This run uses the ASAP7 PDK with modified .lib files. The gates' delay, capacitance and power values were changed, so the results differ from those of the original ASAP7. The other PDK files (.lef, .gds, wire RC) are unchanged.

File: config.mk
export PLATFORM = asap7
export DESIGN_NAME = uart_tx_arbiter
export DESIGN_NICKNAME = d
export VERILOG_FILES = /design/src/rtl/uart_arb_pkg.sv /design/src/rtl/uart_tx_arbiter_rr_select.sv /design/src/rtl/uart_tx_arbiter.sv
export SDC_FILE = /design/constraint.sdc
export NUM_CORES = 1
export LEC_CHECK = 0
export BC_NLDM_LIB_FILES = /design/modified/asap7sc7p5t_AO_RVT_FF_nldm_211120.lib /design/modified/asap7sc7p5t_INVBUF_RVT_FF_nldm_220122.lib /design/modified/asap7sc7p5t_OA_RVT_FF_nldm_211120.lib /design/modified/asap7sc7p5t_SIMPLE_RVT_FF_nldm_211120.lib /design/modified/asap7sc7p5t_SEQ_RVT_FF_nldm_220123.lib
export BUFFER_PORTS_ARGS = -buffer_cell BUFx2_ASAP7_75t_R
export CAP_MARGIN = 40
export CORE_MARGIN = 1
export CORE_UTILIZATION = 47
export CORNER = BC
export CTS_CLUSTER_DIAMETER = 20
export DETAILED_ROUTE_END_ITERATION = 16
export GPL_TIMING_DRIVEN = 0
export HOLD_SLACK_MARGIN = 6.0
export MAX_ROUTING_LAYER = M5
export PLACE_DENSITY = 0.87
export SLEW_MARGIN = 25
export SYNTH_ARGS = -nofsm -noshare
export SYNTH_HDL_FRONTEND = slang
export SYNTH_SLANG_ARGS = --single-unit
File: constraint.sdc
# times in ps, capacitances in fF
create_clock -name CLK -period 220 [get_ports CLK]
set_input_delay 55 -clock CLK [delete_from_list [all_inputs] [get_ports CLK]]
set_output_delay 55 -clock CLK [all_outputs]
set_load 0.5 [all_outputs]
File: src/rtl/uart_arb_pkg.sv
// Shared types and constants for the UART transmit arbiter.
package uart_arb_pkg;

    typedef enum logic [1:0] {
        IDLE = 2'd0,
        HDR  = 2'd1,
        SEND = 2'd2
    } arb_state_t;

    localparam logic [3:0] HDR_TAG    = 4'hA;
    localparam int         HDR_BYTE_W = 8;

endpackage

File: src/rtl/uart_tx_arbiter_rr_select.sv
// Combinational rotating-priority picker: first set request at or after the
// start pointer, wrapping modulo NUM_CH.
module rr_select #(
    parameter int NUM_CH = 4,
    parameter int IDX_W  = $clog2(NUM_CH)
) (
    input  logic [NUM_CH-1:0] req,
    input  logic [IDX_W-1:0]  start,
    output logic              found,
    output logic [IDX_W-1:0]  sel
);

    int cand_s;

    // Scan candidates in rotated order; the first hit wins.
    always_comb begin
        found  = 1'b0;
        sel    = '0;
        cand_s = 0;
        for (int i = 0; i < NUM_CH; i++) begin
            cand_s = (int'(start) + i >= NUM_CH) ? int'(start) + i - NUM_CH
                                                  : int'(start) + i;
            if (!found && req[IDX_W'(cand_s)]) begin
                found = 1'b1;
                sel   = IDX_W'(cand_s);
            end else begin
                found = found;
            end
        end
    end

endmodule

File: src/rtl/uart_tx_arbiter.sv
// Round-robin arbiter sharing one UART transmitter among NUM_CH byte streams.
// Optional grant header byte enabled with `define UART_ARB_HEADER_EN.
module uart_tx_arbiter
    import uart_arb_pkg::*;
#(
    parameter  int NUM_CH    = 4,
    parameter  int MAX_BURST = 16,
    localparam int GW        = $clog2(NUM_CH),
    localparam int BW        = $clog2(MAX_BURST + 1)
) (
    input  logic                    CLK,
    input  logic                    RST,
    input  logic [NUM_CH-1:0]       ch_en,
    input  logic [NUM_CH-1:0]       req_valid,
    input  logic [NUM_CH*8-1:0]     req_data,
    input  logic [NUM_CH-1:0]       req_last,
    output logic [NUM_CH-1:0]       req_ready,
    output logic                    tx_valid,
    output logic [HDR_BYTE_W-1:0]   tx_data,
    input  logic                    tx_ready,
    output logic                    grant_valid,
    output logic [GW-1:0]           grant_id,
    output logic [BW-1:0]           burst_cnt
);

    arb_state_t          state_r, state_next_s;
    logic [GW-1:0]       rr_ptr_r, rr_ptr_next_s;
    logic [GW-1:0]       grant_id_r, grant_id_next_s;
    logic [BW-1:0]       burst_cnt_r, burst_cnt_next_s;
    logic [NUM_CH-1:0]   eligible_s;
    logic                found_s;
    logic [GW-1:0]       sel_s;
    logic [GW-1:0]       ptr_inc_s;

    assign eligible_s = req_valid & ch_en;
    assign ptr_inc_s  = (grant_id_r == GW'(NUM_CH - 1)) ? '0 : grant_id_r + GW'(1);
    assign grant_id   = grant_id_r;
    assign burst_cnt  = burst_cnt_r;

    rr_select #(
        .NUM_CH (NUM_CH),
        .IDX_W  (GW)
    ) u_rr_select (
        .req   (eligible_s),
        .start (rr_ptr_r),
        .found (found_s),
        .sel   (sel_s)
    );

    // State, pointer, grant and burst counter registers.
    always_ff @(posedge CLK or posedge RST) begin
        if (RST) begin
            state_r     <= IDLE;
            rr_ptr_r    <= '0;
            grant_id_r  <= '0;
            burst_cnt_r <= '0;
        end else begin
            state_r     <= state_next_s;
            rr_ptr_r    <= rr_ptr_next_s;
            grant_id_r  <= grant_id_next_s;
            burst_cnt_r <= burst_cnt_next_s;
        end
    end

    // Next-state logic and handshake muxing.
    always_comb begin
        state_next_s     = state_r;
        rr_ptr_next_s    = rr_ptr_r;
        grant_id_next_s  = grant_id_r;
        burst_cnt_next_s = burst_cnt_r;
        tx_valid         = 1'b0;
        tx_data          = 8'h00;
        req_ready        = '0;
        grant_valid      = 1'b0;

        case (state_r)
            IDLE: begin
                // The final count of the previous grant stays visible for the gap cycle.
                burst_cnt_next_s = '0;
                if (found_s) begin
                    grant_id_next_s = sel_s;
`ifdef UART_ARB_HEADER_EN
                    state_next_s    = HDR;
`else
                    state_next_s    = SEND;
`endif
                end else begin
                    state_next_s = IDLE;
                end
            end
`ifdef UART_ARB_HEADER_EN
            HDR: begin
                grant_valid = 1'b1;
                tx_valid    = 1'b1;
                tx_data     = {HDR_TAG, 4'(grant_id_r)};
                if (tx_ready) begin
                    state_next_s = SEND;
                end else begin
                    state_next_s = HDR;
                end
            end
`endif
            SEND: begin
                grant_valid = 1'b1;
                tx_valid    = req_valid[grant_id_r];
                tx_data     = req_data[{grant_id_r, 3'b000} +: 8];
                if (!req_valid[grant_id_r]) begin
                    state_next_s  = IDLE;
                    rr_ptr_next_s = ptr_inc_s;
                end else if (tx_ready) begin
                    req_ready[grant_id_r] = 1'b1;
                    burst_cnt_next_s      = burst_cnt_r + BW'(1);
                    if (req_last[grant_id_r] || (burst_cnt_r == BW'(MAX_BURST - 1))) begin
                        state_next_s  = IDLE;
                        rr_ptr_next_s = ptr_inc_s;
                    end else begin
                        state_next_s = SEND;
                    end
                end else begin
                    state_next_s = SEND;
                end
            end
            default: begin
                state_next_s = IDLE;
            end
        endcase
    end

endmodule

File: asap7_excerpts/config.mk
# Some lines of asap7/config.mk
# The design's config.mk overrides what is set with ?=.
export DONT_USE_CELLS          = *x1p*_ASAP7* *xp*_ASAP7*
export DONT_USE_CELLS          += SDF* ICG*
export MIN_ROUTING_LAYER       ?= M2
export MIN_CLK_ROUTING_LAYER   ?= M4
export MAX_ROUTING_LAYER       ?= M7
File: asap7_excerpts/tech.lef
# Some lines of asap7/lef/asap7_tech_1x_201209.lef
LAYER M1
  TYPE ROUTING ;
  DIRECTION VERTICAL ;
  PITCH 0.036 ;
  WIDTH 0.018 ;
END M1
LAYER M2
  TYPE ROUTING ;
  DIRECTION HORIZONTAL ;
  WIDTH 0.018 ;
  PITCH 0.045 0.036 ;
END M2
LAYER M3
  TYPE ROUTING ;
  DIRECTION VERTICAL ;
  PITCH 0.036 ;
  WIDTH 0.018 ;
END M3
LAYER M4
  TYPE ROUTING ;
  DIRECTION HORIZONTAL ;
  PITCH 0.048 ;
  WIDTH 0.024 ;
END M4
LAYER M5
  TYPE ROUTING ;
  DIRECTION VERTICAL ;
  PITCH 0.048 ;
  WIDTH 0.024 ;
END M5
LAYER M6
  TYPE ROUTING ;
  DIRECTION HORIZONTAL ;
  PITCH 0.064 ;
  WIDTH 0.032 ;
END M6
LAYER M7
  TYPE ROUTING ;
  DIRECTION VERTICAL ;
  PITCH 0.064 ;
  WIDTH 0.032 ;
  TYPE ROUTING ;
  DIRECTION VERTICAL ;
END M7
# Some lines of asap7/lef/asap7sc7p5t_28_R_1x_220121a.lef
SITE asap7sc7p5t
  CLASS CORE ;
  SIZE 0.054 BY 0.270 ;
END asap7sc7p5t
File: asap7_excerpts/setRC.tcl
# Some lines of asap7/setRC.tcl
# kohm/um and fF/um, for estimates until the routed wires are extracted.
set_layer_rc -layer M2 -resistance 4.62311E-02 -capacitance 1.84542E-01
set_layer_rc -layer M3 -resistance 3.63251E-02 -capacitance 1.53955E-01
set_layer_rc -layer M4 -resistance 2.03083E-02 -capacitance 1.89434E-01
set_layer_rc -layer M5 -resistance 1.93005E-02 -capacitance 1.71593E-01
set_layer_rc -layer M6 -resistance 1.18619E-02 -capacitance 1.76146E-01
set_layer_rc -layer M7 -resistance 1.25311E-02 -capacitance 1.47030E-01
set_wire_rc -signal -resistance 3.23151E-02 -capacitance 1.73323E-01
set_wire_rc -clock -resistance 5.13971E-02 -capacitance 1.44549E-01
File: asap7_excerpts/modified/cells.lib
/* Modified .lib (not the original ASAP7 values) */
/* An excerpt, not the whole library; the values are the modified ones that the flow read. It holds,
   for a selection of cell families, the type with the most total area after synthesis (run 1). Some
   cells of the worst setup path after layout (run 1) are included. Some of that path's arcs have
   their delay table, with only the index points near the path's slews and loads. Of an arc's
   conditions, only those that set its delay on the path are kept. The other tables are samples, cut
   to their first index points. Units and nominal conditions, the same in each file, are given once.
   Everything else is left out. */
/* /design/modified/asap7sc7p5t_AO_RVT_FF_nldm_211120.lib (modified) */
library (asap7sc7p5t_AO_RVT_FF_nldm_211120) {
  delay_model : table_lookup;
  capacitive_load_unit (1,ff);
  leakage_power_unit : "1pW";
  time_unit : "1ps";
  voltage_unit : "1V";
  nom_voltage : 0.77;
  lu_table_template (delay_template_7x7_x1) {
    variable_1 : input_net_transition;
    variable_2 : total_output_net_capacitance;
  }
  power_lut_template (power_template_7x7_x1) {
    variable_1 : input_transition_time;
    variable_2 : total_output_net_capacitance;
  }
  cell (AO21x1_ASAP7_75t_R) {
    area : 0.08748;
    leakage_power () {
      value : 70.533;
    }
    pin (Y) {
      direction : output;
      function : "(A1 * A2) + (B)";
      timing () {
        related_pin : "A1";
        timing_sense : positive_unate;
        timing_type : combinational;
        cell_rise (delay_template_7x7_x1) {
          index_1 ("5, 10");
          index_2 ("0.72, 1.44, 2.88");
          values ( \
            "8.61385, 10.2029, 13.0492", \
            "9.22719, 10.8188, 13.6613" \
          );
        }
      }
      internal_power () {
        related_pin : "B";
        when : "(!A1 * !A2)";
        rise_power (power_template_7x7_x1) {
          index_1 ("5, 10, 20");
          index_2 ("0.72, 1.44");
          values ( \
            "0.102142, 0.106947", \
            "0.0972372, 0.101191", \
            "0.0943656, 0.0979498" \
          );
        }
      }
    }
    pin (A1) {
      direction : input;
      capacitance : 0.713009;
    }
    pin (A2) {
      direction : input;
      capacitance : 0.729299;
    }
    pin (B) {
      direction : input;
      capacitance : 0.729632;
    }
  }
}
/* /design/modified/asap7sc7p5t_INVBUF_RVT_FF_nldm_220122.lib (modified) */
library (asap7sc7p5t_INVBUF_RVT_FF_nldm_211120) {
  lu_table_template (delay_template_7x7_x1) {
    variable_1 : input_net_transition;
    variable_2 : total_output_net_capacitance;
  }
  cell (BUFx2_ASAP7_75t_R) {
    area : 0.0729;
    leakage_power () {
      value : 43.4893;
    }
    pin (Y) {
      direction : output;
      function : "A";
    }
    pin (A) {
      direction : input;
      capacitance : 0.634746;
    }
  }
  cell (BUFx3_ASAP7_75t_R) {
    area : 0.08748;
    pin (Y) {
      direction : output;
      function : "A";
      timing () {
        related_pin : "A";
        timing_sense : positive_unate;
        timing_type : combinational;
        cell_fall (delay_template_7x7_x1) {
          index_1 ("5, 10, 20");
          index_2 ("5.76, 11.52");
          values ( \
            "9.90126, 12.7799", \
            "10.8662, 13.746", \
            "12.7176, 15.605" \
          );
        }
      }
    }
    pin (A) {
      direction : input;
      capacitance : 0.762864;
    }
  }
  cell (INVx1_ASAP7_75t_R) {
    area : 0.04374;
    leakage_power () {
      value : 29.0284;
    }
    pin (Y) {
      direction : output;
      function : "!A";
    }
    pin (A) {
      direction : input;
      capacitance : 0.670042;
    }
  }
  cell (INVx2_ASAP7_75t_R) {
    area : 0.05832;
    pin (Y) {
      direction : output;
      function : "!A";
      timing () {
        related_pin : "A";
        timing_sense : negative_unate;
        timing_type : combinational;
        cell_rise (delay_template_7x7_x1) {
          index_1 ("5, 10, 20");
          index_2 ("2.88, 5.76");
          values ( \
            "7.58698, 11.881", \
            "9.46749, 13.6867", \
            "12.5018, 17.5812" \
          );
        }
      }
    }
    pin (A) {
      direction : input;
      capacitance : 1.29404;
    }
  }
}
/* /design/modified/asap7sc7p5t_OA_RVT_FF_nldm_211120.lib (modified) */
library (asap7sc7p5t_OA_RVT_FF_nldm_211120) {
  lu_table_template (delay_template_7x7_x1) {
    variable_1 : input_net_transition;
    variable_2 : total_output_net_capacitance;
  }
  cell (OA211x2_ASAP7_75t_R) {
    area : 0.11664;
    leakage_power () {
      value : 87.896;
    }
    pin (Y) {
      direction : output;
      function : "(A1 * B * C) + (A2 * B * C)";
      timing () {
        related_pin : "B";
        timing_sense : positive_unate;
        timing_type : combinational;
        when : "(A1 * A2 * C)";
        cell_fall (delay_template_7x7_x1) {
          index_1 ("5, 10");
          index_2 ("1.44, 2.88, 5.76");
          values ( \
            "20.4567, 22.7598, 26.4183", \
            "21.7236, 24.0241, 27.691" \
          );
        }
      }
    }
    pin (A1) {
      direction : input;
      capacitance : 0.595283;
    }
    pin (A2) {
      direction : input;
      capacitance : 0.627461;
    }
    pin (B) {
      direction : input;
      capacitance : 0.480719;
    }
    pin (C) {
      direction : input;
      capacitance : 0.491987;
    }
  }
}
/* /design/modified/asap7sc7p5t_SIMPLE_RVT_FF_nldm_211120.lib (modified) */
library (asap7sc7p5t_SIMPLE_RVT_FF_nldm_250407) {
  lu_table_template (delay_template_7x7) {
    variable_1 : input_net_transition;
    variable_2 : total_output_net_capacitance;
  }
  power_lut_template (power_template_7x7) {
    variable_1 : input_transition_time;
    variable_2 : total_output_net_capacitance;
  }
  cell (AND2x2_ASAP7_75t_R) {
    area : 0.08748;
    cell_leakage_power : 93.2173;
    leakage_power () {
      value : 93.2173;
    }
    pin (Y) {
      direction : output;
      function : "(A * B)";
      internal_power () {
        related_pin : "B";
        rise_power (power_template_7x7) {
          index_1 ("5, 10");
          index_2 ("1.44, 2.88, 5.76");
          values ( \
            "0.502402, 0.519179, 0.535328", \
            "0.494806, 0.50947, 0.527252" \
          );
        }
      }
    }
    pin (A) {
      direction : input;
      capacitance : 0.559872;
    }
    pin (B) {
      direction : input;
      capacitance : 0.571241;
    }
  }
  cell (AND3x1_ASAP7_75t_R) {
    area : 0.08748;
    pin (Y) {
      direction : output;
      function : "(A * B * C)";
      timing () {
        related_pin : "C";
        timing_sense : positive_unate;
        timing_type : combinational;
        cell_rise (delay_template_7x7) {
          index_1 ("10, 20");
          index_2 ("0.72, 1.44");
          values ( \
            "12.2848, 14.079", \
            "13.1118, 14.912" \
          );
        }
      }
    }
    pin (A) {
      direction : input;
      capacitance : 0.646789;
    }
    pin (B) {
      direction : input;
      capacitance : 0.606323;
    }
    pin (C) {
      direction : input;
      capacitance : 0.638963;
    }
  }
  cell (NAND2x1_ASAP7_75t_R) {
    area : 0.08748;
    cell_leakage_power : 67.9112;
    leakage_power () {
      value : 67.9112;
    }
    pin (Y) {
      direction : output;
      function : "(!A) + (!B)";
      timing () {
        related_pin : "A";
        timing_sense : negative_unate;
        timing_type : combinational;
        cell_fall (delay_template_7x7) {
          index_1 ("5, 10, 20");
          index_2 ("0.72, 1.44, 2.88");
          values ( \
            "4.30865, 5.44861, 7.67896", \
            "4.96031, 6.2259, 8.48616", \
            "5.79982, 7.2597, 9.83957" \
          );
        }
      }
    }
    pin (A) {
      direction : input;
      capacitance : 0.917133;
    }
    pin (B) {
      direction : input;
      capacitance : 0.918467;
    }
  }
  cell (NOR2x1_ASAP7_75t_R) {
    area : 0.08748;
    cell_leakage_power : 24.3126;
    leakage_power () {
      value : 24.3126;
    }
    pin (Y) {
      direction : output;
      function : "(!A * !B)";
      timing () {
        related_pin : "A";
        timing_sense : negative_unate;
        timing_type : combinational;
        cell_rise (delay_template_7x7) {
          index_1 ("5, 10, 20");
          index_2 ("0.72, 1.44");
          values ( \
            "4.66781, 5.96741", \
            "5.50625, 6.84733", \
            "6.58643, 8.18536" \
          );
        }
      }
    }
    pin (A) {
      direction : input;
      capacitance : 1.14391;
    }
    pin (B) {
      direction : input;
      capacitance : 1.1594;
    }
  }
  cell (OR2x2_ASAP7_75t_R) {
    area : 0.08748;
    cell_leakage_power : 53.3995;
    leakage_power () {
      value : 53.3995;
    }
    pin (Y) {
      direction : output;
      function : "(A) + (B)";
    }
    pin (A) {
      direction : input;
      capacitance : 0.717649;
    }
    pin (B) {
      direction : input;
      capacitance : 0.715053;
    }
  }
  cell (OR4x1_ASAP7_75t_R) {
    area : 0.10206;
    pin (Y) {
      direction : output;
      function : "(A) + (B) + (C) + (D)";
      timing () {
        related_pin : "D";
        timing_sense : positive_unate;
        timing_type : combinational;
        cell_fall (delay_template_7x7) {
          index_1 ("5, 10");
          index_2 ("1.44, 2.88");
          values ( \
            "21.5499, 25.1272", \
            "22.1525, 25.726" \
          );
        }
      }
    }
    pin (A) {
      direction : input;
      capacitance : 0.821163;
    }
    pin (B) {
      direction : input;
      capacitance : 0.767056;
    }
    pin (C) {
      direction : input;
      capacitance : 0.765418;
    }
    pin (D) {
      direction : input;
      capacitance : 0.788054;
    }
  }
  cell (TIEHIx1_ASAP7_75t_R) {
    area : 0.04374;
    cell_leakage_power : 0.735119;
    leakage_power () {
      value : 0.735119;
    }
    pin (H) {
      direction : output;
      function : "1";
    }
  }
  cell (XNOR2x1_ASAP7_75t_R) {
    area : 0.17496;
    cell_leakage_power : 119.447;
    leakage_power () {
      value : 119.447;
    }
    pin (Y) {
      direction : output;
      function : "(A * B) + (!A * !B)";
      timing () {
        related_pin : "A";
        timing_sense : non_unate;
        timing_type : combinational;
        cell_rise (delay_template_7x7) {
          index_1 ("5, 10");
          index_2 ("0.72, 1.44, 2.88");
          values ( \
            "6.00485, 7.60937, 10.6926", \
            "7.27506, 8.84933, 11.9301" \
          );
        }
      }
    }
    pin (A) {
      direction : input;
      capacitance : 1.9334;
    }
    pin (B) {
      direction : input;
      capacitance : 1.95413;
    }
  }
}
/* /design/modified/asap7sc7p5t_SEQ_RVT_FF_nldm_220123.lib (modified) */
library (asap7sc7p5t_SEQ_RVT_FF_nldm_220123) {
  lu_table_template (delay_template_7x7) {
    variable_1 : input_net_transition;
    variable_2 : total_output_net_capacitance;
  }
  power_lut_template (passive_power_template_7x1) {
    variable_1 : input_transition_time;
  }
  cell (DFFASRHQNx1_ASAP7_75t_R) {
    area : 0.37908;
    leakage_power () {
      value : 158.257;
    }
    pin (QN) {
      direction : output;
      function : "IQN";
      timing () {
        related_pin : "CLK";
        timing_sense : non_unate;
        timing_type : rising_edge;
        cell_rise (delay_template_7x7) {
          index_1 ("5, 10");
          index_2 ("1.44, 2.88");
          values ( \
            "42.0948, 48.1576", \
            "43.681, 49.7467" \
          );
        }
      }
    }
    pin (CLK) {
      direction : input;
      capacitance : 0.503152;
      internal_power () {
        when : "(!D * !RESETN * !SETN * !QN)";
        rise_power (passive_power_template_7x1) {
          index_1 ("5, 10, 20");
          values ( \
            "0.404745, 0.398889, 0.393216" \
          );
        }
      }
    }
    pin (D) {
      direction : input;
      capacitance : 0.623429;
    }
    pin (RESETN) {
      direction : input;
      capacitance : 0.802909;
    }
    pin (SETN) {
      direction : input;
      capacitance : 1.16446;
    }
    ff (IQN,IQNN) {
      clear : "!SETN";
      clocked_on : "CLK";
      next_state : "!D";
      preset : "!RESETN";
    }
  }
}
# results with the modified .lib
# Word-level counts from Yosys, hierarchy flattened
# Cells that the tools add are included.
dict set report word_totals {
  ff_bits 11
  inputBits 47
}
dict set report classes {
  bitwise 1
  eq_ne 7
  mux 48
  order_cmp 10
  n_reduce_logical 13
  shift 1
  addsub 9
}
# op count
set op_table {}
lappend op_table {{$mux 2} 16}
lappend op_table {{$shiftx 32x6->8} 1}
lappend op_table {{$mux 1} 17}
lappend op_table {{$lt 2x4->1 const B} 4}
lappend op_table {{$bmux 1 s2} 6}
lappend op_table {{$mux 4} 3}
lappend op_table {{$mux 5} 2}
lappend op_table {{$pmux 5 s2} 1}
lappend op_table {{$ge 3x3->1 const B} 3}
lappend op_table {{$mux 8} 1}
lappend op_table {{$sub 2x1->2 const B} 4}
lappend op_table {{$add 2x2->3 const B} 2}
lappend op_table {{$ne 2x2->1 const B} 3}
lappend op_table {{$reduce_and 3->1} 2}
lappend op_table {{$add 5x1->5 const B} 1}
lappend op_table {{$eq 5x4->1 const B} 1}
lappend op_table {{$and 4x4->4} 1}
lappend op_table {{$eq 2x2->1 const B} 2}
lappend op_table {{$logic_and 1x1->1} 4}
lappend op_table {{$pmux 2 s2} 1}
lappend op_table {{$add 2x1->3 const B} 1}
lappend op_table {{$ge 2x3->1 const B} 1}
lappend op_table {{$logic_not 1->1} 3}
lappend op_table {{$lt 2x3->1 const B} 1}
lappend op_table {{other kinds (8)} 8}

# Longest topological paths before layout
# Gate-level depths: netlist (run 1).
dict set report depth {
  word_depth 17
  depth_mapped 7
  depth_no_buf 5
}

# Cells and area by module
# From an unflattened synthesis (run 1), not the netlist that was laid out.
dict set report hier_totals {
  cells_unflattened 143
  area_unflattened_um2 15.863
}
# mod area_per_inst_um2 cells_per_inst seq_area_each_um2 instances
set modules_own_cells {}
lappend modules_own_cells {uart_tx_arbiter 14.638 130 3.791 1}
lappend modules_own_cells {rr_select 1.225 13 0.000 1}

# Least setup slack after synthesis (run 1)
# No wires, ideal clock.
dict set report synth_path {
  path_kind {register to output}
  startpoint {reg grant_id_r[0], in the netlist grant_id[0]}
  endpoint {out req_ready[0]}
  t_required_ps 165.0
  stages_incl_launch_ff 7
  setup_slack_ps 20.1
  arrival_ps 144.9
  cell_sequence {DFFASRHQNx1 -> INVx3 -> OA211x2 -> BUFx6f -> OR4x1 -> INVx1 -> AND3x1}
}
dict set report synth_via {
  elab_chain_len 7
  word_cells_on_any_way 10
  cone_classes {order compare: 2; mux: 7; reduce/logical: 1}
}
# item line_no
set synth_lines {}
lappend synth_lines {{start, declared} uart_tx_arbiter.sv:28} ;# logic [GW-1:0] grant_id_r, grant_id_next_s;
lappend synth_lines {{start signal, assigned} uart_tx_arbiter.sv:60} ;# grant_id_r <= grant_id_next_s;
lappend synth_lines {{$lt 2x3->1 (implied by the code) or $ge 2x1->1 (tied branches)} uart_tx_arbiter.sv:111} ;# req_ready[grant_id_r] = 1'b1;
lappend synth_lines {{$logic_and 1x1->1 (implied by the code)} uart_tx_arbiter.sv:111}
lappend synth_lines {{$mux 1 (implied by the code)} uart_tx_arbiter.sv:111}
lappend synth_lines {{$demux 1 s2} uart_tx_arbiter.sv:111}
lappend synth_lines {{$mux 4} uart_tx_arbiter.sv:110} ;# end else if (tx_ready) begin
lappend synth_lines {{$mux 4 (*)} uart_tx_arbiter.sv:107} ;# if (!req_valid[grant_id_r]) begin
lappend synth_lines {{$mux 4 (*)} uart_tx_arbiter.sv:76} ;# case (state_r)
lappend synth_lines {{end, declared} uart_tx_arbiter.sv:17} ;# output logic [NUM_CH-1:0] req_ready,
# Mark *: on every way between the ends. The rest lies on a longest branch, timed or not. The select of a mux whose other input is x is not followed.

# Worst setup path in the final report (run 1)
dict set report layout_path {
  startpoint {reg grant_id_r[1], in the netlist grant_id[1]}
  endpoint {out req_ready[2]}
}
# Same word-level chain as after synthesis.

# Use of the excerpt's cells after synthesis (run 1)
# lib_cell count total_area_um2
set synth_cell_usage {}
lappend synth_cell_usage {DFFASRHQNx1 10 3.791}
lappend synth_cell_usage {AO21x1 23 2.012}
lappend synth_cell_usage {AND2x2 20 1.750}
lappend synth_cell_usage {OA211x2 15 1.750}
lappend synth_cell_usage {OR2x2 12 1.050}
lappend synth_cell_usage {NAND2x1 10 0.875}
lappend synth_cell_usage {INVx1 15 0.656}
lappend synth_cell_usage {AND3x1 7 0.612}
lappend synth_cell_usage {BUFx2 7 0.510}
lappend synth_cell_usage {NOR2x1 5 0.437}
lappend synth_cell_usage {XNOR2x1 2 0.350}
lappend synth_cell_usage {OR4x1 2 0.204}
lappend synth_cell_usage {BUFx3 1 0.087}
lappend synth_cell_usage {TIEHIx1 1 0.044}
lappend synth_cell_usage {{other types (14)} 20 2.377}
lappend synth_cell_usage {total 150 16.505}

# Cell delays on the worst setup path of the routed design (run 1)
# With extracted wires. A load is pins plus wire; the timer also models wire resistance, so a delay can differ from the table's value at that load.
dict set report layout_launch {
  path_kind {register to output}
  launch_clk_at_ps 17.1
}
# lib_cell pins edges input_wire_delay_ps input_transition_ps load_fF arc_delay_ps
set layout_path_arcs {}
lappend layout_path_arcs {DFFASRHQNx1 {CLK to QN} {rise to rise} 0.0 8.8 1.65 44.1}
lappend layout_path_arcs {BUFx6f {A to Y} {rise to rise} 0.2 20.6 7.43 10.3}
lappend layout_path_arcs {NAND2x1 {A to Y} {rise to fall} 0.8 7.5 0.50 4.3}
lappend layout_path_arcs {OA211x2 {B to Y} {fall to fall} 0.0 4.5 0.85 19.4}
lappend layout_path_arcs {BUFx3 {A to Y} {fall to fall} 0.1 7.7 6.24 10.3}
lappend layout_path_arcs {OR4x1 {D to Y} {fall to fall} 1.0 9.2 1.44 22.0}
lappend layout_path_arcs {INVx2 {A to Y} {fall to rise} 0.1 11.0 3.18 10.1}
lappend layout_path_arcs {AND3x1 {C to Y} {rise to rise} 0.1 13.5 0.78 12.7}
lappend layout_path_arcs {BUFx2 {A to Y} {rise to rise} 0.1 6.6 0.97 7.5}
dict set report layout_capture {
  arrival_ps 160.3
  t_required_ps 165.0
  setup_slack_ps 4.7
}

# results with the modified .lib
==> results of run 1 <==
cells by family after synthesis:
logic type,after synthesis
compound gates,47
buf+inv,26
other cells,1
xor+xnor,3
simple gates,63
flops,10
timing repair:
| action | CTS | global route |
|---|---|---|
| resized for setup | 0 | 2 |
| setup buffers | 2 | 0 |
| hold buffers | 0 | 0 |
| endpoints found under the setup margin | 4 | 7 |
flip-flops by register name, indices dropped and copies added, names as in the netlist:
register / flops
grant_id: 2
rr_ptr_r: 2
burst_cnt: 5
state_r: 1
routing by layer:
layer,global-route usage,part of all wire,up-vias
M1,-,-,662
M2,0.172,0.35,811
M3,0.161,0.44,135
M4,0.0579,0.16,25
M5,0.0250,0.051,0
M6,-,0,0
M7,-,0,-
final timing paths:
| check | cells past startpoint | slack (ps) | start | end |
|---|---|---|---|---|
| max in group asynchronous | 2 | 161 | RST | grant_id[1]$_DFFE_PP0P_ |
| min in group CLK | 3 | 50 | tx_ready | state_r[1]$_DFF_PP0_ |
| setup / recovery | 8 | 5 | grant_id[1]$_DFFE_PP0P_ | req_ready[2] |
| hold reg to reg | 2 | 51 | burst_cnt[0]$_DFFE_PP0P_ | burst_cnt[1]$_DFFE_PP0P_ |
| setup reg to reg | 7 | 62 | grant_id[1]$_DFFE_PP0P_ | burst_cnt[2]$_DFFE_PP0P_ |
| hold / removal | 2 | 46 | RST | rr_ptr_r[0]$_DFFE_PP0P_ |
per-stage QoR:
step	utilization	hold slack, ps
final	0.707	46.4
after global routing	0.707	47.7
after CTS	0.706	46.7
after detailed placement	0.689	51.0
after global placement	0.689	50.3
after floorplan	-	48.5
worst max-delay path, cell delays in order, from the launching register on:
cell                     delay [ps]
DFFASRHQNx1_ASAP7_75t_R          44
BUFx6f_ASAP7_75t_R               10
NAND2x1_ASAP7_75t_R               4
OA211x2_ASAP7_75t_R              19
BUFx3_ASAP7_75t_R                10
OR4x1_ASAP7_75t_R                22
INVx2_ASAP7_75t_R                10
AND3x1_ASAP7_75t_R               13
BUFx2_ASAP7_75t_R                 8
cell usage in the layout, fill, tap and decap left out, drive strengths merged, types with 5 or more instances in the layout:
master and n:
NOR2 5, OA211 15, DFFASRHQN 10, BUF 83, INV 16, NAND2 10
OR2 12, AND2 20, AND3 8, AO21 23, TIEHI 10
power by group through the flow:
stage          logic (W)  registers, W  clock network [W]
4_1_cts         0.000625      0.000143          0.0000734
5_1_grt         0.000649      0.000146          0.0000760
2_1_floorplan   0.000465      0.000148                  0
3_5_place_dp    0.000601      0.000153                  0
6_report        0.000623      0.000144          0.0000728
3_3_place_gp    0.000599      0.000153                  0
area by class of cell:
| class | instances | area, µm² |
|---|---|---|
| repair buffers | 69 | 5.06 |
| multi-input cells | 113 | 11.1 |
| tie cells | 10 | 0.437 |
| well taps | 42 | 1.22 |
| plain buffers | 10 | 0.889 |
| fillers | 197 | 9.77 |
| clock buffers | 4 | 0.394 |
| inverters | 16 | 0.758 |
| flip-flops and latches | 10 | 3.79 |
==> key figures, run 1 <==
Drt
  • Detailed-router iteration count before antenna repair: 3
  • DR WL/cell: 1.49 µm
  • Overall routed net length: between 400 and 500 µm
  • Via Count: 1633
  • Remaining antenna violation count after routing: 0
  • DRT M2 WL: 142 µm
  • Detailed-route DRC error count: 0
  • M3 wirelength from detailed routing: roughly 180 µm
  • Iter 0 DRT Violations: 23
  • M4 layer wire length in the routed design: 65 µm
  • Ratio of routed vias to standard cells: just under 6

Power
  • Seq pwr share: 0.172
  • Pwr Density: 35600 mW/mm²
  • Largest vdd supply drop: 22.0 mV
  • Post-layout total power: 0.000840 W
  • Sw power: around 0.00032 W
  • Leakage: about 10 nW
  • Net switching fraction of the power: 0.384
  • Clock group share of total power: 0.087
  • Comb power frac: 0.742
  • Internal power contribution: approximately 0.00052 W

Die
  • I/O pin cnt: 68
  • Die Ht: 7.93 µm
  • Total die area: between 60 and 70 µm²
  • Horizontal extent of the die: ~7.9 µm
  • Initial standard-cell utilization of the core: 0.495
  • Std-Cell Core Area: 33.4 µm²
  • Number of cell rows: 21

Global route
  • Pin count of the biggest net entering global routing: 11
  • First-pass GRT wire length: 661 µm
  • GR Util All Layers: 0.110
  • Total global routing overflow: 0
  • Number of global-route vias before repair: about 1700

Final layout
  • Layout Cells excl Fill: between 200 and 300
  • Final antenna diode count: 0
  • Nets: 280
  • Non-Filler Cell Area, Final: ~24 µm²
  • Synth-to-Final Area Change: 43.0%
  • Fraction of layout instances using a drive strength above 1: 0.586

Status
  • Outcome: finished clean

Place
  • IO buf count: between 60 and 70
  • Number of placed instances with taps included: 268
  • Instance area at placement: 23.0 µm²
  • Post-detail-place hpwl: between 300 and 400 µm
  • Placement Setup Slack: around 2.7 ps
  • Final GP Congestion: 0.607

Clock network
  • Clock Sink Count: 10
  • Worst-case clock buffer depth: 2
  • Buffer type at the clock tree root: BUFx2_ASAP7_75t_R
  • H-tree depth: 1
  • TritonCTS buffer count: 3
  • TritonCTS clock tree: built
  • Insertion delay to the later sink of the worst-skew pair: 17 ps
  • Clock slew at the register clock pins of the worst setup and hold paths: 9 ps

Yosys
  • Number of distinct library cells after synthesis: 28
  • Post-synth top area cell: DFFASRHQNx1_ASAP7_75t_R
  • Syn avg cell area: roughly 0.11 µm²
  • Mapped Cells: 150
  • Share of the yosys chip area belonging to registers: 0.230
  • Share of flip-flops with an asynchronous set or reset: 1.00
  • Post-synthesis instance area: ~17 µm²
  • Most frequently used cell type in the post-synthesis netlist: AO21x1_ASAP7_75t_R
  • Post-synth top area share: 0.230
  • Adder and majority cell fraction of the synthesized area: 0
  • Synth top cells by count: AO21x1_ASAP7_75t_R (23), AND2x2_ASAP7_75t_R (20), INVx1_ASAP7_75t_R (15), OA211x2_ASAP7_75t_R (15), OR2x2_ASAP7_75t_R (12)
  • Yosys warning count: 1
  • Prevailing post-synth register cell: DFFASRHQNx1_ASAP7_75t_R
  • Simple logic cell fraction of the synthesized area: 0.339
  • Top cells by area in the synthesized netlist: DFFASRHQNx1_ASAP7_75t_R (23%), AO21x1_ASAP7_75t_R (12%), AND2x2_ASAP7_75t_R (11%), OA211x2_ASAP7_75t_R (11%), OR2x2_ASAP7_75t_R (6.4%)
  • Compound-Gate Fraction of Synth Area: 0.299
  • Seq cells post-synth: 10
  • Dominant combinational cell family by area after synthesis: simple AND/OR/NAND/NOR gates
  • Xor and xnor area share after synthesis: 0.0309

STA
  • Largest clock skew in the final design: between 0.9 and 1 ps
  • Final-layout setup total negative slack: 0 ps
  • Number of pins with negative max-slew slack in the final report: 0
  • Minimum period implied by the final worst setup slack: approximately 220 ps
  • Highest attainable clock frequency: about 4600 MHz
  • RSZ-0062 raised after global routing: no
  • Final number of setup-violating endpoints: 0
  • Final hold violation count: 0
  • Tcrit/Tclk final: 0.979
  • Slew margin rel.: 0.782
  • Slew of the pin with the lowest slew margin: around 70 ps
  • Final worst-path setup slack: around 4.7 ps

Critical path
  • CP required: 165 ps
  • Data arrival at the endpoint of the critical path: 160 ps
  • CP endpoint kind: output port
  • Top fanout value on the critical path: 9
  • Critical path startpoint category: flip-flop
  • Critical path type: flip-flop to output port

Hold path
  • Min-Delay Path Class: primary input to asynchronous set/reset pin

Run
  • Number of max-cap violations: 0
Note: power is estimated with default switching activity, not from simulation.
==> inputs of run 2 (changes only) <==
- ABC_AREA: unset -> 1
- CORE_UTILIZATION: 47 -> 49
# results with the modified .lib
==> key figures, run 2 <==
Yosys
  • Most frequently used cell type in the post-synthesis netlist: NAND2x1_ASAP7_75t_R
  • Prevailing post-synth register cell: DFFASRHQNx1_ASAP7_75t_R
  • Top cells by area in the synthesized netlist: DFFASRHQNx1_ASAP7_75t_R (19%), NAND2x1_ASAP7_75t_R (15%), AO22x1_ASAP7_75t_R (10%), NOR2x1_ASAP7_75t_R (9.2%), AOI21x1_ASAP7_75t_R (7.0%)
  • Syn avg cell area: 0.119 µm² (+8.3%)
  • Adder and majority cell fraction of the synthesized area: 0 (unchanged)
  • Dominant combinational cell family by area after synthesis: simple AND/OR/NAND/NOR gates
  • Share of the yosys chip area belonging to registers: 0.189 (-0.0403)
  • Synth top cells by count: NAND2x1_ASAP7_75t_R (35), NOR2x1_ASAP7_75t_R (21), AO22x1_ASAP7_75t_R (16)
  • Xor and xnor area share after synthesis: 0.0401 (+0.00914)
  • Simple logic cell fraction of the synthesized area: 0.391 (+0.0519)
  • Mapped Cells: 168 (+12%)
  • Seq cells post-synth: 10 (unchanged)
  • Number of distinct library cells after synthesis: 28 (unchanged)
  • Compound-Gate Fraction of Synth Area: 0.295 (-0.00450)
  • Post-synth top area share: 0.189 (-0.0403)
  • Yosys warning count: 1 (unchanged)
  • Post-synthesis instance area: 20.0 µm² (+21%)
  • Share of flip-flops with an asynchronous set or reset: 1.00 (unchanged)
  • Post-synth top area cell: DFFASRHQNx1_ASAP7_75t_R

Critical path
  • Crit path buf inv count: 4 (unchanged)
  • Worst path slowest cell: DFFASRHQNx1_ASAP7_75t_R
  • Reg2reg path depth: 11 (+4)
  • Cells along the critical path: BUFx8 -> INVx6 -> NOR2x2 -> NAND2x1 -> AND2x2 -> AO21x1 -> BUFx6f -> NOR2x2 -> AND2x2 -> BUFx2
  • Data arrival at the endpoint of the critical path: 158 ps (-2 ps)
  • CP endpoint kind: output port
  • Beginning of the worst register-to-register path: grant_id[1]$_DFFE_PP0P_
  • CP required: 165 ps (about the same)
  • R2R Setup Slk: 61 ps (about the same)
  • Largest stage delay on the critical path: 43 ps (-2 ps)
  • Top fanout value on the critical path: 9 (unchanged)
  • Worst path top cell family by delay: simple AND/OR/NAND/NOR gates
  • Critical path type: flip-flop to output port
  • Reg-to-Reg End: burst_cnt[2]$_DFFE_PP0P_
  • Critical path startpoint category: flip-flop

Clock network
  • Clock slew at the register clock pins of the worst setup and hold paths: 9 ps (about the same)
  • Clock Sink Count: 10 (unchanged)
  • Worst-case clock buffer depth: 2 (unchanged)
  • H-tree depth: 1 (unchanged)
  • TritonCTS buffer count: 3 (unchanged)
  • Buffer type at the clock tree root: BUFx2_ASAP7_75t_R
  • Insertion delay to the later sink of the worst-skew pair: 17 ps (about the same)
  • Number of hold-repair buffers added at the cts stage: 0 (unchanged)
  • TritonCTS clock tree: built

Die
  • I/O pin cnt: 68 (unchanged)
  • Die Ht: 8.39 µm (+5.9%)
  • Number of cell rows: 23 (+9.5%)
  • Horizontal extent of the die: 8.39 µm (+5.9%)
  • Initial standard-cell utilization of the core: 0.510 (+0.0157)
  • Std-Cell Core Area: 39.2 µm² (+18%)
  • Total die area: 70.4 µm² (+12%)

Drt
  • Overall routed net length: 439 µm (+7.6%)
  • Remaining antenna violation count after routing: 0 (unchanged)
  • Iter 0 DRT Violations: 17 (-26%)
  • Ratio of routed vias to standard cells: 5.86 (-1.7%)
  • DR WL/cell: 1.48 µm (-0.73%)
  • Via Count: 1740 (+6.6%)
  • Detailed-router iteration count before antenna repair: 2 (-1)
  • Detailed-route DRC error count: 0 (unchanged)

Final layout
  • Most common cell after layout, fill and taps aside: BUFx2_ASAP7_75t_R
  • Fraction of layout instances using a drive strength above 1: 0.458 (-0.128)
  • Fillers: 224 (+14%)
  • Number of flip-flops in the largest register: 5 (unchanged)
  • Final antenna diode count: 0 (unchanged)
  • Nets: 299 (+6.8%)
  • Synth-to-Final Area Change: 36.5%
  • Leading cell types in the layout, fill and taps excluded: BUFx2_ASAP7_75t_R (74), NAND2x1_ASAP7_75t_R (35), NOR2x1_ASAP7_75t_R (21)

Global route
  • First-pass GRT wire length: 728 µm (+10%)
  • GR Util All Layers: 0.106 (-0.00451)
  • Number of global-route vias before repair: 1738 (+3.9%)
  • Total global routing overflow: 0 (unchanged)
  • Pin count of the biggest net entering global routing: 11 (unchanged)

Hold path
  • Min-Delay Path Class: flip-flop to flip-flop
  • Number of cells on the worst hold path: 1
  • Origin of the worst min-delay path: burst_cnt[3]$_DFFE_PP0P_
  • Hold worst-path end: burst_cnt[3]$_DFFE_PP0P_

Power
  • Seq pwr share: 0.133 (-0.039)
  • Largest vdd supply drop: 10.5 mV (-52%)
  • Internal power contribution: 0.000527 W (+1.9%)
  • Sw power: 0.000481 W (+49%)
  • Post-layout total power: 0.00101 W (+20%)
  • Pwr Density: 36900 mW/mm² (+3.7%)
  • Comb power frac: 0.795 (+0.053)
  • Clock group share of total power: 0.071 (-0.016)
  • Leakage: 11.4 nW (+13%)
  • Net switching fraction of the power: 0.477 (+0.0932)

STA
  • Final hold violation count: 0 (unchanged)
  • Largest clock skew in the final design: 1.16 ps (+0.225 ps)
  • Highest attainable clock frequency: 4700 MHz (+1.2%)
  • Slew margin rel.: 0.789 (+0.00695)
  • Slew of the pin with the lowest slew margin: 67.4 ps (-2.23 ps)
  • Minimum period implied by the final worst setup slack: 213 ps (-2.47 ps)
  • Tcrit/Tclk final: 0.967 (-0.0112)
  • Final-layout setup total negative slack: 0 ps (unchanged)
  • Final number of setup-violating endpoints: 0 (unchanged)
  • RSZ-0062 raised after global routing: no
  • Number of pins with negative max-slew slack in the final report: 0 (unchanged)

Status
  • Outcome: finished clean

Run
  • Number of max-cap violations: 0 (unchanged)

Place
  • IO buf count: 67 (unchanged)
  • Post-detail-place hpwl: 387 µm (+12%)
  • Final GP Congestion: 0.611 (+0.56%)
[run 2: cell count changes after synthesis, sizes merged, moves of 8 or more]
cell   change
AND2      -11
AO21      -21
AO22      +16
AOI21     +11
NAND2     +25
NAND3      +8
NOR2      +19
OA21       +8
OA211     -15
OR2       -11
[run 2: worst max-delay path by stage]
| stage | slack, ps | start | cells after the start | end |
|---|---|---|---|---|
| finish | 7 | grant_id[0]$_DFFE_PP0P_ | 10 | req_ready[3] |
| global route | 0.5 | grant_id[0]$_DFFE_PP0P_ | 10 | req_ready[3] |
| CTS | 6 | grant_id[0]$_DFFE_PP0P_ | 10 | req_ready[1] |
| detailed placement | -3 | grant_id[1]$_DFFE_PP0P_ | 9 | req_ready[1] |
| global placement | -2 | grant_id[1]$_DFFE_PP0P_ | 9 | req_ready[2] |
| floorplan | 16 | grant_id[1]$_DFFE_PP0P_ | 8 | req_ready[0] |
[run 2: stage by stage]
stage / cells / hold slack [ps] / util / cell area, µm² / worst slack, ps
after floorplan: 177 / 37.1 / - / 20.4 / 15.8
after global placement: 290 / 37.8 / 0.679 / 26.6 / -2.12
after detailed placement: 290 / 39.2 / 0.679 / 26.6 / -3.23
after CTS: 295 / 39.3 / 0.691 / 27.1 / 5.51
after global routing: 297 / 40.2 / 0.696 / 27.3 / 0.505
final: 297 / 38.9 / 0.696 / 27.3 / 7.19
[run 2: timing repair]
action                     CTS  global route
resized for setup            0             1
setup buffers                1             2
pin swaps                    0             0
setup endpoints to repair    5             4
[run 2: logic make-up (layout without fill, tap and decap cells)]
logic type / count (synthesis) / after routing
AOI/OAI and AO/OA: 50 / 50
DFF: 10 / 10
other: 1 / 10
and+or+nand+nor: 80 / 80
buffers and inverters: 22 / 96
xor gates and xnor gates: 5 / 5
[run 2: power groups by stage]
| stage | Combinational [W] | Clock [W] | Sequential [W] |
|---|---|---|---|
| 5_1_grt | 0.000840 | 0.0000753 | 0.000136 |
| 4_1_cts | 0.000795 | 0.0000724 | 0.000135 |
| 6_report | 0.000802 | 0.0000721 | 0.000134 |
| 3_3_place_gp | 0.000768 | 0 | 0.000149 |
| 3_5_place_dp | 0.000776 | 0 | 0.000149 |
| 2_1_floorplan | 0.000632 | 0 | 0.000146 |
[run 2: cell type report]
cell class | instances | area (µm²) | share of cell area
clock buffer | 4 | 0.394 | 0.0144
tap | 46 | 1.34 | 0.0491
tie | 10 | 0.437 | 0.0160
inverter | 14 | 0.889 | 0.0326
multi-input combinational | 135 | 14.5 | 0.532
buffer | 8 | 0.787 | 0.0288
sequential | 10 | 3.79 | 0.139
timing repair buffer | 70 | 5.15 | 0.188
[run 2: routing by layer]
metal / GRT usage / routed length, µm / vias to the layer above
M1: - / - / 714
M2: 0.159 / 144 / 872
M3: 0.165 / 199 / 101
M4: 0.0210 / 34 / 53
M5: 0.0529 / 61 / 0
M6: - / 0 / 0
M7: - / 0 / -
==> inputs of run 3 (changes only) <==
- CORE_ASPECT_RATIO: unset -> 0.8
- clock period: 220 -> 240 ps (I/O delays scaled with it)
# results with the modified .lib
==> key figures, run 3 (same netlist as run 2, synthesis figures left out) <==
Final layout
  • Layout Cells excl Fill: 290 (-2.4%)
  • Leading cell types in the layout, fill and taps excluded: BUFx2_ASAP7_75t_R (74), NAND2x1_ASAP7_75t_R (35), NOR2x1_ASAP7_75t_R (21)
  • Synth-to-Final Area Change: 35.0%
  • Final design utilization: 0.708 (+0.0112)
  • Multi-input gate area in the final layout: 14.5 µm² (unchanged)
  • Fillers: 230 (+2.7%)
  • Final antenna diode count: 0 (unchanged)
  • Most common cell after layout, fill and taps aside: BUFx2_ASAP7_75t_R
  • Fraction of layout instances using a drive strength above 1: 0.456 (-0.00217)
  • Sequential cell area in the final layout: 3.79 µm² (unchanged)
  • Number of flip-flops in the largest register: 5 (unchanged)
  • Nets: 298 (-0.33%)

STA
  • Final number of setup-violating endpoints: 0 (unchanged)
  • Highest attainable clock frequency: 4550 MHz
  • Slew margin rel.: 0.774 (-0.0153)
  • Largest clock skew in the final design: 1.00 ps (-0.161 ps)
  • Final-layout setup total negative slack: 0 ps (unchanged)
  • Slew of the pin with the lowest slew margin: 72.3 ps (+4.89 ps)
  • Minimum hold slack: 38.7 ps (-0.125 ps)
  • Minimum period implied by the final worst setup slack: 220 ps
  • Number of pins with negative max-slew slack in the final report: 0 (unchanged)
  • Final hold violation count: 0 (unchanged)
  • RSZ-0062 raised after global routing: no
  • Tcrit/Tclk final: 0.916

Global route
  • GR Util All Layers: 0.107 (+0.00152)
  • Pin count of the biggest net entering global routing: 11 (unchanged)
  • Total global routing overflow: 0 (unchanged)
  • Number of global-route vias before repair: 1626 (-6.4%)
  • First-pass GRT wire length: 751 µm (+3.2%)

Die
  • Horizontal extent of the die: 9.15 µm (+9.0%)
  • I/O pin cnt: 68 (unchanged)
  • Initial standard-cell utilization of the core: 0.524 (+0.0138)
  • Die Ht: 7.72 µm (-8.0%)
  • Std-Cell Core Area: 38.2 µm² (-2.6%)
  • Total die area: 70.6 µm² (+0.24%)
  • Number of cell rows: 20 (-13%)

Place
  • Number of placed instances with taps included: 284 (-2.1%)
  • IO buf count: 67 (unchanged)
  • Post-detail-place hpwl: 395 µm (+2.0%)
  • Final GP Congestion: 0.593 (-2.8%)

Critical path
  • Critical path type: flip-flop to output port
  • Top fanout value on the critical path: 10 (+1)
  • Crit path buf inv count: 4 (unchanged)
  • Reg2reg path depth: 8 (-3)
  • Critical path startpoint category: flip-flop
  • Beginning of the worst register-to-register path: rr_ptr_r[0]$_DFFE_PP0P_
  • CP endpoint kind: output port
  • Largest stage delay on the critical path: 44 ps (about the same)
  • Cells along the critical path: BUFx6f -> INVx6 -> NOR2x2 -> NAND2x1 -> AND2x2 -> AO21x1 -> BUFx6f -> NOR2x2 -> AND2x2 -> BUFx2
  • Worst path top cell family by delay: simple AND/OR/NAND/NOR gates
  • Worst path slowest cell: DFFASRHQNx1_ASAP7_75t_R
  • Data arrival at the endpoint of the critical path: 160 ps (+2 ps)
  • R2R Setup Slk: 84 ps (+22 ps)
  • CP required: 180 ps (+15 ps)
  • Reg-to-Reg End: grant_id[1]$_DFFE_PP0P_

Clock network
  • Worst-case clock buffer depth: 2 (unchanged)
  • Insertion delay to the later sink of the worst-skew pair: 17 ps (about the same)
  • Resized Gates After CTS: 0 (unchanged)
  • TritonCTS buffer count: 3 (unchanged)
  • H-tree depth: 1 (unchanged)
  • Buffer type at the clock tree root: BUFx2_ASAP7_75t_R
  • Clock Sink Count: 10 (unchanged)
  • Clock slew at the register clock pins of the worst setup and hold paths: 9 ps (about the same)
  • TritonCTS clock tree: built

Drt
  • Ratio of routed vias to standard cells: 6.03 (+2.9%)
  • Detailed-route DRC error count: 0 (unchanged)
  • Via Count: 1749 (+0.52%)
  • DR WL/cell: 1.60 µm (+8.0%)
  • Remaining antenna violation count after routing: 0 (unchanged)
  • Iter 0 DRT Violations: 16 (-1)
  • Overall routed net length: 463 µm (+5.5%)
  • Detailed-router iteration count before antenna repair: 2 (unchanged)

Power
  • Pwr Density: 34200 mW/mm² (-7.4%)
  • Leakage: 11.3 nW (-0.52%)
  • Largest vdd supply drop: 8.68 mV (-17%)
  • Clock group share of total power: 0.073 (+0.002)
  • Internal power contribution: 0.000478 W (-9.4%)
  • Seq pwr share: 0.133 (about the same)
  • Sw power: 0.000445 W (-7.4%)
  • Comb power frac: 0.795 (about the same)
  • Net switching fraction of the power: 0.482 (+0.00539)

Status
  • Outcome: finished clean

Run
  • Number of max-cap violations: 0 (unchanged)

Hold path
  • Min-Delay Path Class: flip-flop to flip-flop
  • Origin of the worst min-delay path: burst_cnt[3]$_DFFE_PP0P_
  • Number of cells on the worst hold path: 1 (unchanged)
  • Hold worst-path end: burst_cnt[3]$_DFFE_PP0P_
==> run 3: cell count changes in the layout (fill, tap and decap cells not counted), sizes merged <==
cell / previous run / this run
BUF: 82 / 81
==> run 3: metal layers <==
| layer | share of wire | track usage | routed length (µm) |
|---|---|---|---|
| M2 | 0.39 | 0.197 | 179 |
| M3 | 0.44 | 0.154 | 205 |
| M4 | 0.11 | 0.0255 | 51 |
| M5 | 0.056 | 0.0250 | 26 |
| M6 | 0 | - | 0 |
| M7 | 0 | - | 0 |
==> run 3: what timing repair did <==
action                     CTS  global route
setup endpoints to repair    4             0
setup buffers                2             0
hold buffers                 0             0
==> run 3: power by group through the flow <==
stage / clock network [W] / registers, W / logic (W)
floorplan: 0 / 0.000134 / 0.000580
global placement: 0 / 0.000135 / 0.000706
detailed placement: 0 / 0.000136 / 0.000713
CTS: 0.0000674 / 0.000123 / 0.000737
global route: 0.0000693 / 0.000124 / 0.000765
finish: 0.0000670 / 0.000123 / 0.000734
==> run 3: metrics by stage <==
stage | total power (W) | cell area, µm² | worst slack, ps
floorplan | 0.000713 | 20.4 | 30.8
detailed placement | 0.000849 | 26.5 | 14.5
global placement | 0.000841 | 26.5 | 15.8
global route | 0.000958 | 27.0 | 16.2
finish | 0.000923 | 27.0 | 20.2
CTS | 0.000927 | 27.0 | 21.6
==> run 3: worst max path at each step <==
stage	start	to	slack (ps)	cells after the start
finish	grant_id[0]$_DFFE_PP0P_	req_ready[0]	20	10
global placement	grant_id[1]$_DFFE_PP0P_	req_ready[2]	16	9
CTS	grant_id[0]$_DFFE_PP0P_	req_ready[0]	22	10
detailed placement	grant_id[1]$_DFFE_PP0P_	req_ready[0]	14	9
floorplan	grant_id[1]$_DFFE_PP0P_	req_ready[0]	31	8
global route	grant_id[0]$_DFFE_PP0P_	req_ready[0]	16	10
==> run 3: layout make-up <==
type | instances | area share
Buffer | 8 | 0.0280
Timing Repair Buffer | 69 | 0.187
Tap cell | 40 | 0.0431
Sequential cell | 10 | 0.140
Multi-Input combinational cell | 135 | 0.538
Inverter | 14 | 0.0329
Clock buffer | 4 | 0.0146
Tie cell | 10 | 0.0162
